**config.mk**
```make
export PLATFORM = asap7
export DESIGN_NAME = power_monitor_slave_flat
export DESIGN_NICKNAME = d
export VERILOG_FILES = /design/src/rtl/power_monitor_if.sv /design/src/rtl/power_monitor_slave.sv /design/src/flat_wrapper.sv
export SDC_FILE = /design/constraint.sdc
export NUM_CORES = 1
export LEC_CHECK = 0
export ABC_CLOCK_PERIOD_IN_PS = 210
export BUFFER_PORTS_ARGS = -buffer_cell BUFx3_ASAP7_75t_R
export CORE_MARGIN = 3
export CORE_UTILIZATION = 45
export CORNER = BC
export DETAILED_ROUTE_END_ITERATION = 16
export PLACE_DENSITY = 0.73
export SETUP_SLACK_MARGIN = 20.0
export SYNTH_ARGS = -nofsm -noshare
export SYNTH_HDL_FRONTEND = slang
export SYNTH_SLANG_ARGS = --single-unit
export TNS_END_PERCENT = 10
```
**constraint.sdc**
```tcl
# times in ps, capacitances in fF
create_clock -name clk -period 210 [get_ports clk]
set_clock_uncertainty 10 [all_clocks]
set_input_delay 31.5 -clock clk [delete_from_list [all_inputs] [get_ports clk]]
set_output_delay 31.5 -clock clk [all_outputs]
set_load 1 [all_outputs]
```
**src/rtl/power_monitor_if.sv**
```systemverilog
// Avalon-MM slave bus bundle used by power_monitor_slave.
interface power_monitor_if;
  logic        chipselect;
  logic [1:0]  address;
  logic        write;
  logic        read;
  logic [31:0] writedata;
  logic [31:0] readdata;

  modport master (
    output chipselect,
    output address,
    output write,
    output read,
    output writedata,
    input  readdata
  );

  modport slave (
    input  chipselect,
    input  address,
    input  write,
    input  read,
    input  writedata,
    output readdata
  );
endinterface

```
**src/rtl/power_monitor_slave.sv**
```systemverilog
// Scans NUM_CH rail comparators through an external mux, latches debounced faults, drives kill_sw.
// Optional feature macro: POWER_MONITOR_IRQ_EN (adds irq output, CTRL b3 clear, STATUS b11).
module power_monitor_slave #(
  parameter int NUM_CH     = 8,
  parameter int SEL_W      = 3,
  parameter int SETTLE_CYC = 16,
  parameter int DEBOUNCE   = 4
) (
  input  logic             clk,
  input  logic             reset,
  power_monitor_if.slave   bus,
  input  logic             data,
  output logic [SEL_W-1:0] mux,
  output logic             kill_sw,
  output logic             error
`ifdef POWER_MONITOR_IRQ_EN
  ,
  output logic             irq
`endif
);

  localparam int WIN   = SETTLE_CYC + DEBOUNCE;
  localparam int CNT_W = $clog2(WIN + 1);
  localparam int HIT_W = $clog2(DEBOUNCE + 1);

  localparam logic [SEL_W-1:0] LAST_CH    = SEL_W'(NUM_CH - 1);
  localparam logic [CNT_W-1:0] SETTLE_END = CNT_W'(SETTLE_CYC - 1);
  localparam logic [CNT_W-1:0] WIN_END    = CNT_W'(WIN - 1);
  localparam logic [HIT_W-1:0] HIT_MAX    = HIT_W'(DEBOUNCE);

  typedef enum logic [1:0] {
    IDLE,
    SETTLE,
    SAMPLE,
    NEXT
  } state_t;

  state_t            state_reg, state_next;
  logic [CNT_W-1:0]  cnt_reg, cnt_next;
  logic [HIT_W-1:0]  hits_reg, hits_next;
  logic [HIT_W-1:0]  hits_inc;
  logic [SEL_W-1:0]  mux_next;
  logic              set_hit;

  logic              start_reg;
  logic              force_reg;
  logic [NUM_CH-1:0] fault_reg;
  logic [NUM_CH-1:0] mask_reg;
  logic [NUM_CH-1:0] fault_set;
  logic [NUM_CH-1:0] fault_clr;
  logic [NUM_CH-1:0] fault_next;
  logic [31:0]       rd_word;
  logic              busy;

  logic wr_en;
  logic rd_en;
  logic wr_ctrl;
  logic wr_fault;
  logic wr_mask;
  logic unused_wd;

  assign wr_en     = bus.chipselect & bus.write;
  assign rd_en     = bus.chipselect & bus.read;
  assign wr_ctrl   = wr_en && (bus.address == 2'd0);
  assign wr_fault  = wr_en && (bus.address == 2'd2);
  assign wr_mask   = wr_en && (bus.address == 2'd3);
  assign busy      = (state_reg != IDLE);
  assign unused_wd = ^bus.writedata;

  // Scan sequencer: one counter spans the settle and sample windows of a channel.
  always_ff @(posedge clk or posedge reset) begin
    if (reset) begin
      state_reg <= IDLE;
      cnt_reg   <= '0;
      hits_reg  <= '0;
      mux       <= '0;
    end else begin
      state_reg <= state_next;
      cnt_reg   <= cnt_next;
      hits_reg  <= hits_next;
      mux       <= mux_next;
    end
  end

  always_comb begin
    state_next = state_reg;
    cnt_next   = cnt_reg;
    hits_next  = hits_reg;
    mux_next   = mux;
    hits_inc   = '0;
    set_hit    = 1'b0;
    case (state_reg)
      IDLE: begin
        if (start_reg) begin
          state_next = SETTLE;
          cnt_next   = '0;
        end
      end
      SETTLE: begin
        if (!start_reg) begin
          state_next = IDLE;
        end else begin
          cnt_next = cnt_reg + 1'b1;
          if (cnt_reg == SETTLE_END) begin
            state_next = SAMPLE;
            hits_next  = '0;
          end
        end
      end
      SAMPLE: begin
        if (!start_reg) begin
          state_next = IDLE;
        end else begin
          hits_inc  = data ? (hits_reg + 1'b1) : '0;
          hits_next = hits_inc;
          cnt_next  = cnt_reg + 1'b1;
          if (hits_inc == HIT_MAX) begin
            set_hit    = 1'b1;
            state_next = NEXT;
          end else if (cnt_reg == WIN_END) begin
            state_next = NEXT;
          end
        end
      end
      NEXT: begin
        if (!start_reg) begin
          state_next = IDLE;
        end else begin
          mux_next   = (mux == LAST_CH) ? '0 : (mux + 1'b1);
          state_next = SETTLE;
          cnt_next   = '0;
        end
      end
      default: state_next = IDLE;
    endcase
  end

  for (genvar gi = 0; gi < NUM_CH; gi++) begin : g_fault
    assign fault_set[gi]  = set_hit && (mux == SEL_W'(gi));
    assign fault_clr[gi]  = (wr_fault && bus.writedata[gi]) || (wr_ctrl && bus.writedata[2]);
    // A new detection outranks a clear landing on the same bit.
    assign fault_next[gi] = (fault_reg[gi] & ~fault_clr[gi]) | fault_set[gi];
  end

  always_ff @(posedge clk or posedge reset) begin
    if (reset) begin
      start_reg <= 1'b0;
      force_reg <= 1'b0;
      fault_reg <= '0;
      mask_reg  <= '1;
      kill_sw   <= 1'b0;
      error     <= 1'b0;
    end else begin
      if (wr_ctrl) begin
        start_reg <= bus.writedata[0];
        force_reg <= bus.writedata[1];
      end
      if (wr_mask) begin
        mask_reg <= bus.writedata[NUM_CH-1:0];
      end
      fault_reg <= fault_next;
      kill_sw   <= force_reg | (|(fault_reg & mask_reg));
      error     <= |fault_reg;
    end
  end

`ifdef POWER_MONITOR_IRQ_EN
  logic irq_reg;
  logic irq_clr;
  assign irq_clr = wr_ctrl && bus.writedata[3];
  assign irq     = irq_reg;

  always_ff @(posedge clk or posedge reset) begin
    if (reset) begin
      irq_reg <= 1'b0;
    end else begin
      irq_reg <= (irq_reg & ~irq_clr) | (|(fault_next & ~fault_reg));
    end
  end
`endif

  always_comb begin
    rd_word = '0;
    case (bus.address)
      2'd0: begin
        rd_word[0] = start_reg;
        rd_word[1] = force_reg;
      end
      2'd1: begin
        rd_word[SEL_W-1:0] = mux;
        rd_word[8]         = busy;
        rd_word[9]         = error;
        rd_word[10]        = kill_sw;
`ifdef POWER_MONITOR_IRQ_EN
        rd_word[11]        = irq_reg;
`endif
      end
      2'd2:    rd_word[NUM_CH-1:0] = fault_reg;
      default: rd_word[NUM_CH-1:0] = mask_reg;
    endcase
  end

  always_ff @(posedge clk or posedge reset) begin
    if (reset) begin
      bus.readdata <= '0;
    end else if (rd_en) begin
      bus.readdata <= rd_word;
    end
  end

endmodule
```
**src/flat_wrapper.sv**
```systemverilog
// flat-port wrapper written by rule: the top's interface ports become plain ports
module power_monitor_slave_flat 
#(
  parameter int NUM_CH     = 8,
  parameter int SEL_W      = 3,
  parameter int SETTLE_CYC = 16,
  parameter int DEBOUNCE   = 4
)
  (clk, reset, data, mux, kill_sw, error, bus_chipselect, bus_address, bus_write, bus_read, bus_writedata, bus_readdata);
  power_monitor_if bus_i ();
  input  logic clk;
  input  logic reset;
  input  logic data;
  output logic [SEL_W-1:0] mux;
  output logic kill_sw;
  output logic error;
  input wire logic [$bits(bus_i.chipselect)-1:0] bus_chipselect;
  input wire logic [$bits(bus_i.address)-1:0] bus_address;
  input wire logic [$bits(bus_i.write)-1:0] bus_write;
  input wire logic [$bits(bus_i.read)-1:0] bus_read;
  input wire logic [$bits(bus_i.writedata)-1:0] bus_writedata;
  output wire logic [$bits(bus_i.readdata)-1:0] bus_readdata;
  assign bus_i.chipselect = bus_chipselect;
  assign bus_i.address = bus_address;
  assign bus_i.write = bus_write;
  assign bus_i.read = bus_read;
  assign bus_i.writedata = bus_writedata;
  assign bus_readdata = bus_i.readdata;
  power_monitor_slave #(.NUM_CH(NUM_CH), .SEL_W(SEL_W), .SETTLE_CYC(SETTLE_CYC), .DEBOUNCE(DEBOUNCE)) u_core (.clk(clk), .reset(reset), .bus(bus_i), .data(data), .mux(mux), .kill_sw(kill_sw), .error(error));
endmodule
```
==> flow_summary_export.csv, run 1 <==
group,metric,value,unit
status,outcome,"complete, no violations",
worst_hold_path,hold_path_class,"input port to flip-flop",
placed_design,place.gp.congestion,0.548,
drt,dr_total_vias,2430,
die,io_pins,77,
worst_hold_path,worst_hold_path.endpoint,"u_core.start_reg",
placed_design,dp_hpwl,611,µm
synth,synth_top_cell_area_share,46.1,%
synth,synth_sequential_area_ratio,46.1,%
synth,ys.flop_type,"DFFASRHQNx1_ASAP7_75t_R",
die,std_cell_rows,32,
placed_design,post_dp_cell_area,41.1,µm²
cts,cts_max_level,2,
sta,worst-slew-pin-transition,57.0,ps
sta,grt_setup_unrepaired,"no",
sta,setup_viol_count_final,0,
cts,sink_count,44,
synth,syn-mean-instance-area,0.144,µm²
synth,synth_top_cells_by_count,"44 x DFFASRHQNx1_ASAP7_75t_R, 32 x INVx1_ASAP7_75t_R, 24 x BUFx2_ASAP7_75t_R, 16 x NAND2x1_ASAP7_75t_R, 15 x AND2x2_ASAP7_75t_R",
worst_hold_path,hp-start,"bus_writedata[0]",
worst_setup_path,critPathArrivalTime,209,ps
worst_setup_path,critical_path.reg2reg.endpoint,"u_core.hits_reg[0]",
sta,drv_slew,0,
sta,finalHoldViolCount,0,
power_and_ir_drop,power_per_cell_area,17700,mW/mm²
worst_setup_path,reg2reg_slack,29,ps
global_route,globalRouteTotalUtil,3.92,%
global_route,grt.overflow.total,0,
die,die_area,224,µm²
sta,fin_crit,181,ps
placed_design,port-buffer-count,31,
synth,yosys_warnings,1,
cts,cts-buffers-inserted,5,
drt,wire_per_inst,1.83,µm
drt,routed_wl,737,µm
synth,synth_top_area_cells,"DFFASRHQNx1_ASAP7_75t_R 46%, BUFx2_ASAP7_75t_R 4.8%, INVx1_ASAP7_75t_R 3.9%, NAND2x1_ASAP7_75t_R 3.9%, AND2x2_ASAP7_75t_R 3.6%",
cts,cts_repair_resized_insts,0,
cts,cts_tree,"done",
global_route,grt_max_degree,19,
cts,clk_pin_slew_worst_paths,31,ps
drt,antenna_violating_nets_post_route,0,
layout,largest_register_ff_count,11,
global_route,number_of_global_route_vias_before_repair,2322,
layout,num_antenna_cells,0,
worst_setup_path,critical_path.reg2reg.startpoint,"u_core.cnt_reg[0]",
layout,layout-area-overhead-vs-synth,18.1,%
die,die_y,15.0,µm
synth,yosys.area.top_type,"DFFASRHQNx1_ASAP7_75t_R",
layout,finalNetCount,377,
layout,final_layout_size_suffix_gt1_share,32.2,%
synth,async_reset_ff_share,100,%
drt,initialDrtViolationCount,69,
worst_setup_path,crit_path_max_fanout,7,
die,area_of_the_placeable_core,77.0,µm²
worst_setup_path,reg2reg_depth,4,
power_and_ir_drop,total_power,0.000755,W
synth,synth.lib_cells_used.distinct,36,
drt,route.detailed.drc,0,
worst_setup_path,worstSetupStartpointType,"flip-flop",
sta,max_clock_freq,5.51,GHz
placed_design,numPlacedInstances,382,
power_and_ir_drop,vdd_drop_max,0.00350,V
cts,cts-root-to-sink-buffers,2,
run,max-cap-violations,0,
layout,instances_no_fill,402,
synth,synth_most_common_cell,"DFFASRHQNx1_ASAP7_75t_R",
synth,yosys_register_bits,44,
sta,final_min_period_over_clock_period,86.4,%
worst_setup_path,timing.setup.critical_path_class,"flip-flop to flip-flop",
die,initial_utilization,47.0,%
power_and_ir_drop,power.leakage,19.4,nW
cts,clk_latency,41,ps
sta,finalSetupTns,0,ps
drt,routed_via_density,6.04,
worst_setup_path,worst_ep_required_time,238,ps
synth,synthCells,252,
layout,post-route-cell-area,42.7,µm²
die,dieWidth,15.0,µm
drt,drt_pass1_iterations,2,
worst_setup_path,setup.worst_path.end_class,"flip-flop",
worst_hold_path,min_delay_path_depth,3,
cts,clk_root_buffer_cell,"BUFx2_ASAP7_75t_R",
sta,max-slew-margin-rel,82.2,%
global_route,first_pass_grt_wire_length,1170,µm
synth,post_synth_instance_area,36.2,µm²
[placed cells by master (no fill, tap or decap), types with 2 or more instances in the layout]
cell type and count:
AND5x1_ASAP7_75t_R 3, OA222x2_ASAP7_75t_R 3, OR3x1_ASAP7_75t_R 6, BUFx3_ASAP7_75t_R 35
OA21x2_ASAP7_75t_R 12, AND4x1_ASAP7_75t_R 4, NOR2x1_ASAP7_75t_R 6, OA211x2_ASAP7_75t_R 3
XNOR2x2_ASAP7_75t_R 3, AO32x1_ASAP7_75t_R 2, AO21x2_ASAP7_75t_R 10, INVx1_ASAP7_75t_R 32
DFFASRHQNx1_ASAP7_75t_R 44, TIELOx1_ASAP7_75t_R 21, AO21x1_ASAP7_75t_R 14, AOI211x1_ASAP7_75t_R 7
TIEHIx1_ASAP7_75t_R 44, AOI21x1_ASAP7_75t_R 4, OR4x1_ASAP7_75t_R 4, AND2x2_ASAP7_75t_R 15
BUFx2_ASAP7_75t_R 17, OAI22x1_ASAP7_75t_R 7, NAND2x1_ASAP7_75t_R 16, AO22x1_ASAP7_75t_R 2
AND3x1_ASAP7_75t_R 11, OA22x2_ASAP7_75t_R 2
[stage by stage]
step	util, %	worst slack (ps)	hold slack (ps)
4_1_cts	55.3	21.2	0.140
2_1_floorplan	-	42.7	24.4
3_3_place_gp	53.4	31.7	28.6
3_5_place_dp	53.4	31.7	28.5
6_report	55.5	28.5	4.81
5_1_grt	55.5	23.2	2.78
[layout make-up]
type | count | area (µm²)
Tie cell | 65 | 2.84
Inverter | 34 | 1.55
Timing Repair Buffer | 47 | 4.01
Sequential cell | 44 | 16.7
Clock buffer | 7 | 0.671
Tap cell | 64 | 1.87
Fill cell | 455 | 34.3
Multi-Input combinational cell | 140 | 15.0
Clock inverter | 1 | 0.0729
[cells by family (layout without fill, tap and decap cells)]
kind of cell	count (synthesis)	in the layout	share of synthesized area [%]
compound gates	67	67	22.1
other cells	2	65	0.242
simple gates	69	69	17.7
buf+inv	66	89	12.1
flops	44	44	46.1
xor+xnor	4	4	1.77
[critical path: stages (launching register included)]
cell,delay (ps)
DFFASRHQNx1_ASAP7_75t_R,63
OR3x1_ASAP7_75t_R,30
OR5x1_ASAP7_75t_R,34
AO21x2_ASAP7_75t_R,22
AO22x2_ASAP7_75t_R,19
[report_power, final]
group	switching, W	internal [W]	total (W)	leakage [nW]
registers	0.0000554	0.000301	0.000356	4.85
clock network	0.000104	0.0000736	0.000178	0.538
logic	0.000103	0.000118	0.000221	14.0
total	0.000263	0.000493	0.000755	19.4
[layer usage]
metal	GRT usage (%)	up-vias	wire length, µm
M3	8.03	146	357
M1	-	940	-
M4	1.21	37	49
M2	8.23	1307	283
M6	0	0	0
M5	1.48	0	46
M7	0	-	0
[worst max path at each step]
stage | startpoint | end | slack (ps)
finish | u_core.cnt_reg[0] | u_core.hits_reg[0] | 29
global route | u_core.mux[1] | mux[1] | 23
CTS | u_core.mux[0] | mux[0] | 21
detailed placement | bus_address[0] | u_core.fault_reg[0] | 32
global placement | bus_address[0] | u_core.fault_reg[6] | 32
floorplan | reset | u_core.mask_reg[0] | 43
[what timing repair did]
item,in CTS,in global routing
hold buffers,10,1
endpoints found under the hold margin,15,1
endpoints found under the setup margin,0,1
setup buffers,0,1
Note: power is estimated with default switching activity, not from simulation.
==> inputs of run 2 (changes only) <==
CORE_ASPECT_RATIO = 1.2   (was unset)
==> run 2 against run 1 <==
  * Combinational power hardly changed
  * Sequential share of layout area is 0.17 points lower
  * Flip-flop and latch count stayed put
  * Via count is 0.99% lower
  * Core utilization is 0.19 points higher
  * Wire length is 1.1% higher
  * First-iteration DRC count is 41% lower
==> flow_summary_export.csv, run 2 (synthesis gave the netlist of run 1 again) <==
group,metric,value,unit
layout,sequential_cell_area,16.7,µm²
power_and_ir_drop,vdd_drop_max,0.00359,V
die,io_pins,77,
layout,top_library_cells_by_usage_in_the_layout_fill_and_taps_aside,"44 x DFFASRHQNx1_ASAP7_75t_R, 44 x TIEHIx1_ASAP7_75t_R, 38 x BUFx3_ASAP7_75t_R",
layout,instances_no_fill,409,
power_and_ir_drop,power_per_cell_area,17300,mW/mm²
die,std_cell_rows,35,
placed_design,place.gp.congestion,0.537,
worst_setup_path,reg2reg_slack,32,ps
worst_hold_path,hp-start,"bus_writedata[3]",
power_and_ir_drop,power.leakage,19.6,nW
placed_design,post_dp_cell_area,41.3,µm²
drt,initialDrtViolationCount,41,
global_route,number_of_global_route_vias_before_repair,2265,
sta,holdWs,4.11,ps
run,max-cap-violations,0,
cts,clk_pin_slew_worst_paths,31,ps
worst_setup_path,worstSetupStartpointType,"flip-flop",
worst_setup_path,timing.setup.critical_path_class,"flip-flop to output pin",
layout,finalNetCount,378,
drt,antenna_violating_nets_post_route,0,
global_route,grt_max_degree,17,
drt,routed_wl,745,µm
worst_setup_path,critical_path.reg2reg.endpoint,"u_core.fault_reg[2]",
cts,clk_root_buffer_cell,"BUFx2_ASAP7_75t_R",
cts,cts_max_level,2,
cts,sink_count,44,
sta,setup_viol_count_final,0,
sta,max-slew-margin-rel,70.2,%
die,dieWidth,14.2,µm
global_route,first_pass_grt_wire_length,1160,µm
sta,final_min_period_over_clock_period,86.1,%
placed_design,port-buffer-count,31,
cts,cts_tree,"done",
sta,drv_slew,0,
worst_hold_path,min_delay_path_depth,3,
cts,cts_repair_resized_insts,0,
layout,multi_input_area,15.0,µm²
cts,clk_latency,41,ps
cts,cts-buffers-inserted,5,
drt,detailroute.wirelength.m4,94,µm
die,die_y,15.8,µm
global_route,grt.overflow.total,0,
drt,drt_pass1_iterations,4,
die,area_of_the_placeable_core,77.1,µm²
drt,m2Wirelength,237,µm
sta,grt_setup_unrepaired,"no",
worst_setup_path,reg2reg_depth,4,
sta,layout_setup_ws,29.1,ps
sta,finalSetupTns,0,ps
sta,max_clock_freq,5.53,GHz
worst_setup_path,setup.worst_path.end_class,"output pin",
sta,fin_crit,181,ps
drt,routed_via_density,5.88,
drt,dr_total_vias,2406,
drt,route.detailed.drc,0,
cts,cts-root-to-sink-buffers,2,
worst_setup_path,worst_ep_required_time,169,ps
worst_hold_path,worst_hold_path.endpoint,"u_core.mask_reg[3]",
layout,post-route-cell-area,42.9,µm²
global_route,globalRouteTotalUtil,4.08,%
worst_setup_path,critPathArrivalTime,139,ps
placed_design,dp_hpwl,621,µm
layout,layout-area-overhead-vs-synth,18.6,%
layout,num_antenna_cells,0,
drt,wire_per_inst,1.82,µm
layout,largest_register_ff_count,11,
die,initial_utilization,46.9,%
placed_design,pre_cts_ws,31.7,ps
status,outcome,"complete, no violations",
die,die_area,224,µm²
worst_hold_path,hold_path_class,"input port to flip-flop",
worst_setup_path,crit_path_max_fanout,7,
drt,m3WireLength,357,µm
sta,worst-slew-pin-transition,95.3,ps
worst_setup_path,critical_path.reg2reg.startpoint,"u_core.state_reg[1]",
placed_design,numPlacedInstances,389,
sta,finalHoldViolCount,0,
layout,fillerInstances,424,
layout,final_layout_size_suffix_gt1_share,32.4,%
run 2: what timing repair did:
item	4_1_cts	5_1_grt
hold buffers	10	0
setup buffers	0	2
setup endpoints to repair	0	1
endpoints found under the hold margin	11	0
run 2: worst max-delay path by stage:
stage | cells after the start | slack, ps | endpoint | start
after floorplan | 1 | 43 | u_core.mask_reg[0] | reset
after global placement | 5 | 32 | u_core.fault_reg[7] | bus_address[0]
after detailed placement | 5 | 32 | u_core.fault_reg[7] | bus_address[0]
after CTS | 2 | 25 | mux[1] | u_core.mux[1]
after global routing | 3 | 22 | mux[0] | u_core.mux[0]
final | 3 | 29 | mux[0] | u_core.mux[0]
run 2: through the flow:
| step | power, W | util [%] |
|---|---|---|
| 2_1_floorplan | 0.000536 | - |
| 3_3_place_gp | 0.000576 | 53.6 |
| 3_5_place_dp | 0.000580 | 53.6 |
| 4_1_cts | 0.000748 | 55.5 |
| 5_1_grt | 0.000775 | 55.7 |
| 6_report | 0.000744 | 55.7 |
run 2: worst max-delay path: stages (launching register included):
cell                     delay, ps
DFFASRHQNx1_ASAP7_75t_R         47
BUFx3_ASAP7_75t_R               21
INVx1_ASAP7_75t_R               13
BUFx3_ASAP7_75t_R               15
run 2: cell type report:
| cell class | count | area share, % |
|---|---|---|
| Sequential cell | 44 | 38.9 |
| Tie cell | 65 | 6.63 |
| Inverter | 34 | 3.60 |
| Clock inverter | 2 | 0.408 |
| Tap cell | 70 | 4.76 |
| Multi-Input combinational cell | 140 | 35.0 |
| Clock buffer | 6 | 1.26 |
| Timing Repair Buffer | 48 | 9.45 |
run 2: where the power goes:
group / total (W) / internal [W] / switching [W]
sequential: 0.000357 / 0.000301 / 0.0000558
clock: 0.000169 / 0.0000610 / 0.000108
combinational: 0.000218 / 0.000118 / 0.000100
run 2: per-layer routing:
layer | global-route usage, % | vias to the layer above | part of all wire [%]
M5 | 1.95 | 0 | 7.4
M6 | 0 | 0 | 0
M3 | 8.04 | 139 | 48
M2 | 7.81 | 1291 | 32
M4 | 2.21 | 34 | 13
M7 | 0 | - | 0
M1 | - | 942 | -
==> inputs of run 3 (changes only) <==
ABC_CLOCK_PERIOD_IN_PS = 190   (was 210)
clock period = 190 ps   (was 210 ps; I/O delays follow)
==> run 3 against run 2 <==
  * Critical endpoint is now u_core.hits_reg[0]
  * Critical path depth up 1
  * Wire length up 4.2%
  * First-iteration DRC count up 32%
  * Non-clock buffer count up 19
  * Clock-buffer cell count down 1
  * Final cell count up 4.6%
  * Via count up 4.7%
==> flow_summary_export.csv, run 3 (synthesis gave the netlist of run 1 again) <==
group,metric,value,unit
sta,grt_setup_unrepaired,"yes",
sta,finalHoldViolCount,0,
global_route,first_pass_grt_wire_length,1220,µm
cts,cts-root-to-sink-buffers,2,
worst_setup_path,setup.worst_path.end_class,"flip-flop",
placed_design,port-buffer-count,31,
worst_hold_path,min_delay_path_depth,3,
global_route,global_route.peak_usage_layer,"M3",
drt,antenna_violating_nets_post_route,0,
sta,max-slew-margin-rel,82.6,%
worst_setup_path,path_cells,"OR3x1 -> OR5x1 -> AO21x2 -> AO22x2",
worst_setup_path,worst_ep_required_time,220,ps
worst_setup_path,timing.critical_path.slowest_cell_delay,60,ps
global_route,groute.layer.m2.usage,8.35,%
cts,cts_tree,"done",
worst_hold_path,worst_hold_path.endpoint,"u_core.bus.readdata[8]",
drt,drt_pass1_iterations,2,
power_and_ir_drop,vdd_drop_max,0.00564,V
drt,route.detailed.drc,0,
cts,clk_latency,41,ps
global_route,gr-usage-m4,2.05,%
placed_design,post_dp_cell_area,41.8,µm²
layout,layout-area-overhead-vs-synth,22.9,%
sta,setup_viol_count_final,0,
worst_setup_path,worstPathBufferInverterCount,0,
layout,final_layout_size_suffix_gt1_share,36.9,%
sta,max_clock_freq,5.87,GHz
layout,most_frequent_standard_cell_in_the_layout_excluding_fill_and_tap_cells,"BUFx3_ASAP7_75t_R",
die,area_of_the_placeable_core,77.1,µm²
layout,num_antenna_cells,0,
worst_setup_path,crit_path_max_fanout,6,
worst_setup_path,timing.setup.critical_path_class,"flip-flop to flip-flop",
power_and_ir_drop,power.leakage,21.1,nW
die,io_pins,77,
worst_setup_path,critical_path.reg2reg.startpoint,"u_core.cnt_reg[1]",
sta,drv_slew,0,
worst_hold_path,hp-start,"bus_chipselect",
drt,routed_via_density,5.89,
placed_design,place.gp.congestion,0.532,
global_route,grt.overflow.total,0,
worst_setup_path,crit_family,"flip-flops",
die,dieWidth,14.2,µm
drt,routed_wl,776,µm
layout,largest_register_ff_count,11,
worst_setup_path,reg2reg_slack,20,ps
run,max-cap-violations,0,
power_and_ir_drop,power_per_cell_area,18700,mW/mm²
sta,final_min_period_over_clock_period,89.7,%
cts,clk_pin_slew_worst_paths,31,ps
sta,holdWs,2.31,ps
global_route,globalRouteTotalUtil,4.25,%
layout,finalNetCount,397,
sta,worst-slew-pin-transition,55.8,ps
layout,final_util,57.7,%
drt,wire_per_inst,1.81,µm
global_route,number_of_global_route_vias_before_repair,2389,
cts,clk_root_buffer_cell,"BUFx2_ASAP7_75t_R",
die,std_cell_rows,35,
drt,initialDrtViolationCount,54,
worst_hold_path,hold_path_class,"input port to flip-flop",
layout,top_library_cells_by_usage_in_the_layout_fill_and_taps_aside,"47 x BUFx3_ASAP7_75t_R, 44 x DFFASRHQNx1_ASAP7_75t_R, 44 x TIEHIx1_ASAP7_75t_R",
die,initial_utilization,46.9,%
worst_setup_path,reg2reg_depth,4,
cts,cts_max_level,2,
drt,dr_total_vias,2519,
global_route,grt_max_degree,19,
power_and_ir_drop,total_power,0.000831,W
placed_design,dp_hpwl,631,µm
die,die_y,15.8,µm
layout,post-route-cell-area,44.5,µm²
global_route,gr-usage-m3,8.44,%
cts,cts-buffers-inserted,5,
worst_setup_path,worstSetupStartpointType,"flip-flop",
status,outcome,"complete, no violations",
cts,sink_count,44,
sta,fin_crit,170,ps
worst_setup_path,critPathArrivalTime,201,ps
worst_setup_path,critical_path.reg2reg.endpoint,"u_core.hits_reg[0]",
sta,finalSetupTns,0,ps
worst_setup_path,master_of_the_slowest_instance_on_the_critical_path,"DFFASRHQNx1_ASAP7_75t_R",
die,die_area,224,µm²
-- run 3: cell types whose count changed in the layout (fill, tap and decap cells not counted), sizes merged --
cell	change
BUF	+18
INV	+1
-- run 3: per-stage QoR --
stage,setup slack [ps],std cells
after CTS,16.0,421
after detailed placement,18.1,394
final,19.5,428
after global routing,16.7,428
after global placement,18.5,394
after floorplan,24.7,315
-- run 3: worst max-delay path by stage --
stage / startpoint / end / slack (ps) / cells after the start
2_1_floorplan: u_core.cnt_reg[0] / u_core.hits_reg[0] / 25 / 4
3_5_place_dp: u_core.cnt_reg[0] / u_core.hits_reg[0] / 18 / 4
3_3_place_gp: u_core.cnt_reg[0] / u_core.hits_reg[0] / 18 / 4
4_1_cts: u_core.cnt_reg[1] / u_core.hits_reg[0] / 16 / 4
6_report: u_core.cnt_reg[1] / u_core.hits_reg[0] / 20 / 4
5_1_grt: u_core.cnt_reg[1] / u_core.hits_reg[0] / 17 / 4
-- run 3: cell type report --
type | count | area, µm²
inverters | 34 | 1.59
well taps | 70 | 2.04
clock buffers | 5 | 0.365
fillers | 451 | 32.6
repair buffers | 67 | 5.64
clock inverters | 3 | 0.277
tie cells | 65 | 2.84
flip-flops and latches | 44 | 16.7
multi-input cells | 140 | 15.0
-- run 3: metal layers --
layer  wire length [µm]  part of all wire [%]
M4                   87                    11
M2                  254                    33
M7                    0                     0
M5                   56                   7.2
M6                    0                     0
M3                  377                    49
-- run 3: what timing repair did --
item / CTS / global route
pin swaps: 1 / 4
hold endpoints to repair: 30 / 6
setup endpoints to repair: 15 / 17
setup buffers: 6 / 1
gates resized for setup: 1 / 2
hold buffers: 13 / 6
-- run 3: where the power goes --
part           internal [W]  total (W)  switching, W
combinational      0.000145   0.000266      0.000121
sequential         0.000333   0.000391     0.0000588
clock             0.0000489   0.000173      0.000124
total              0.000527   0.000831      0.000304
-- run 3: worst min-delay path, cell delays in order --
cell and delay (ps):
BUFx3_ASAP7_75t_R 13, NAND2x1_ASAP7_75t_R 10, AO21x1_ASAP7_75t_R 16
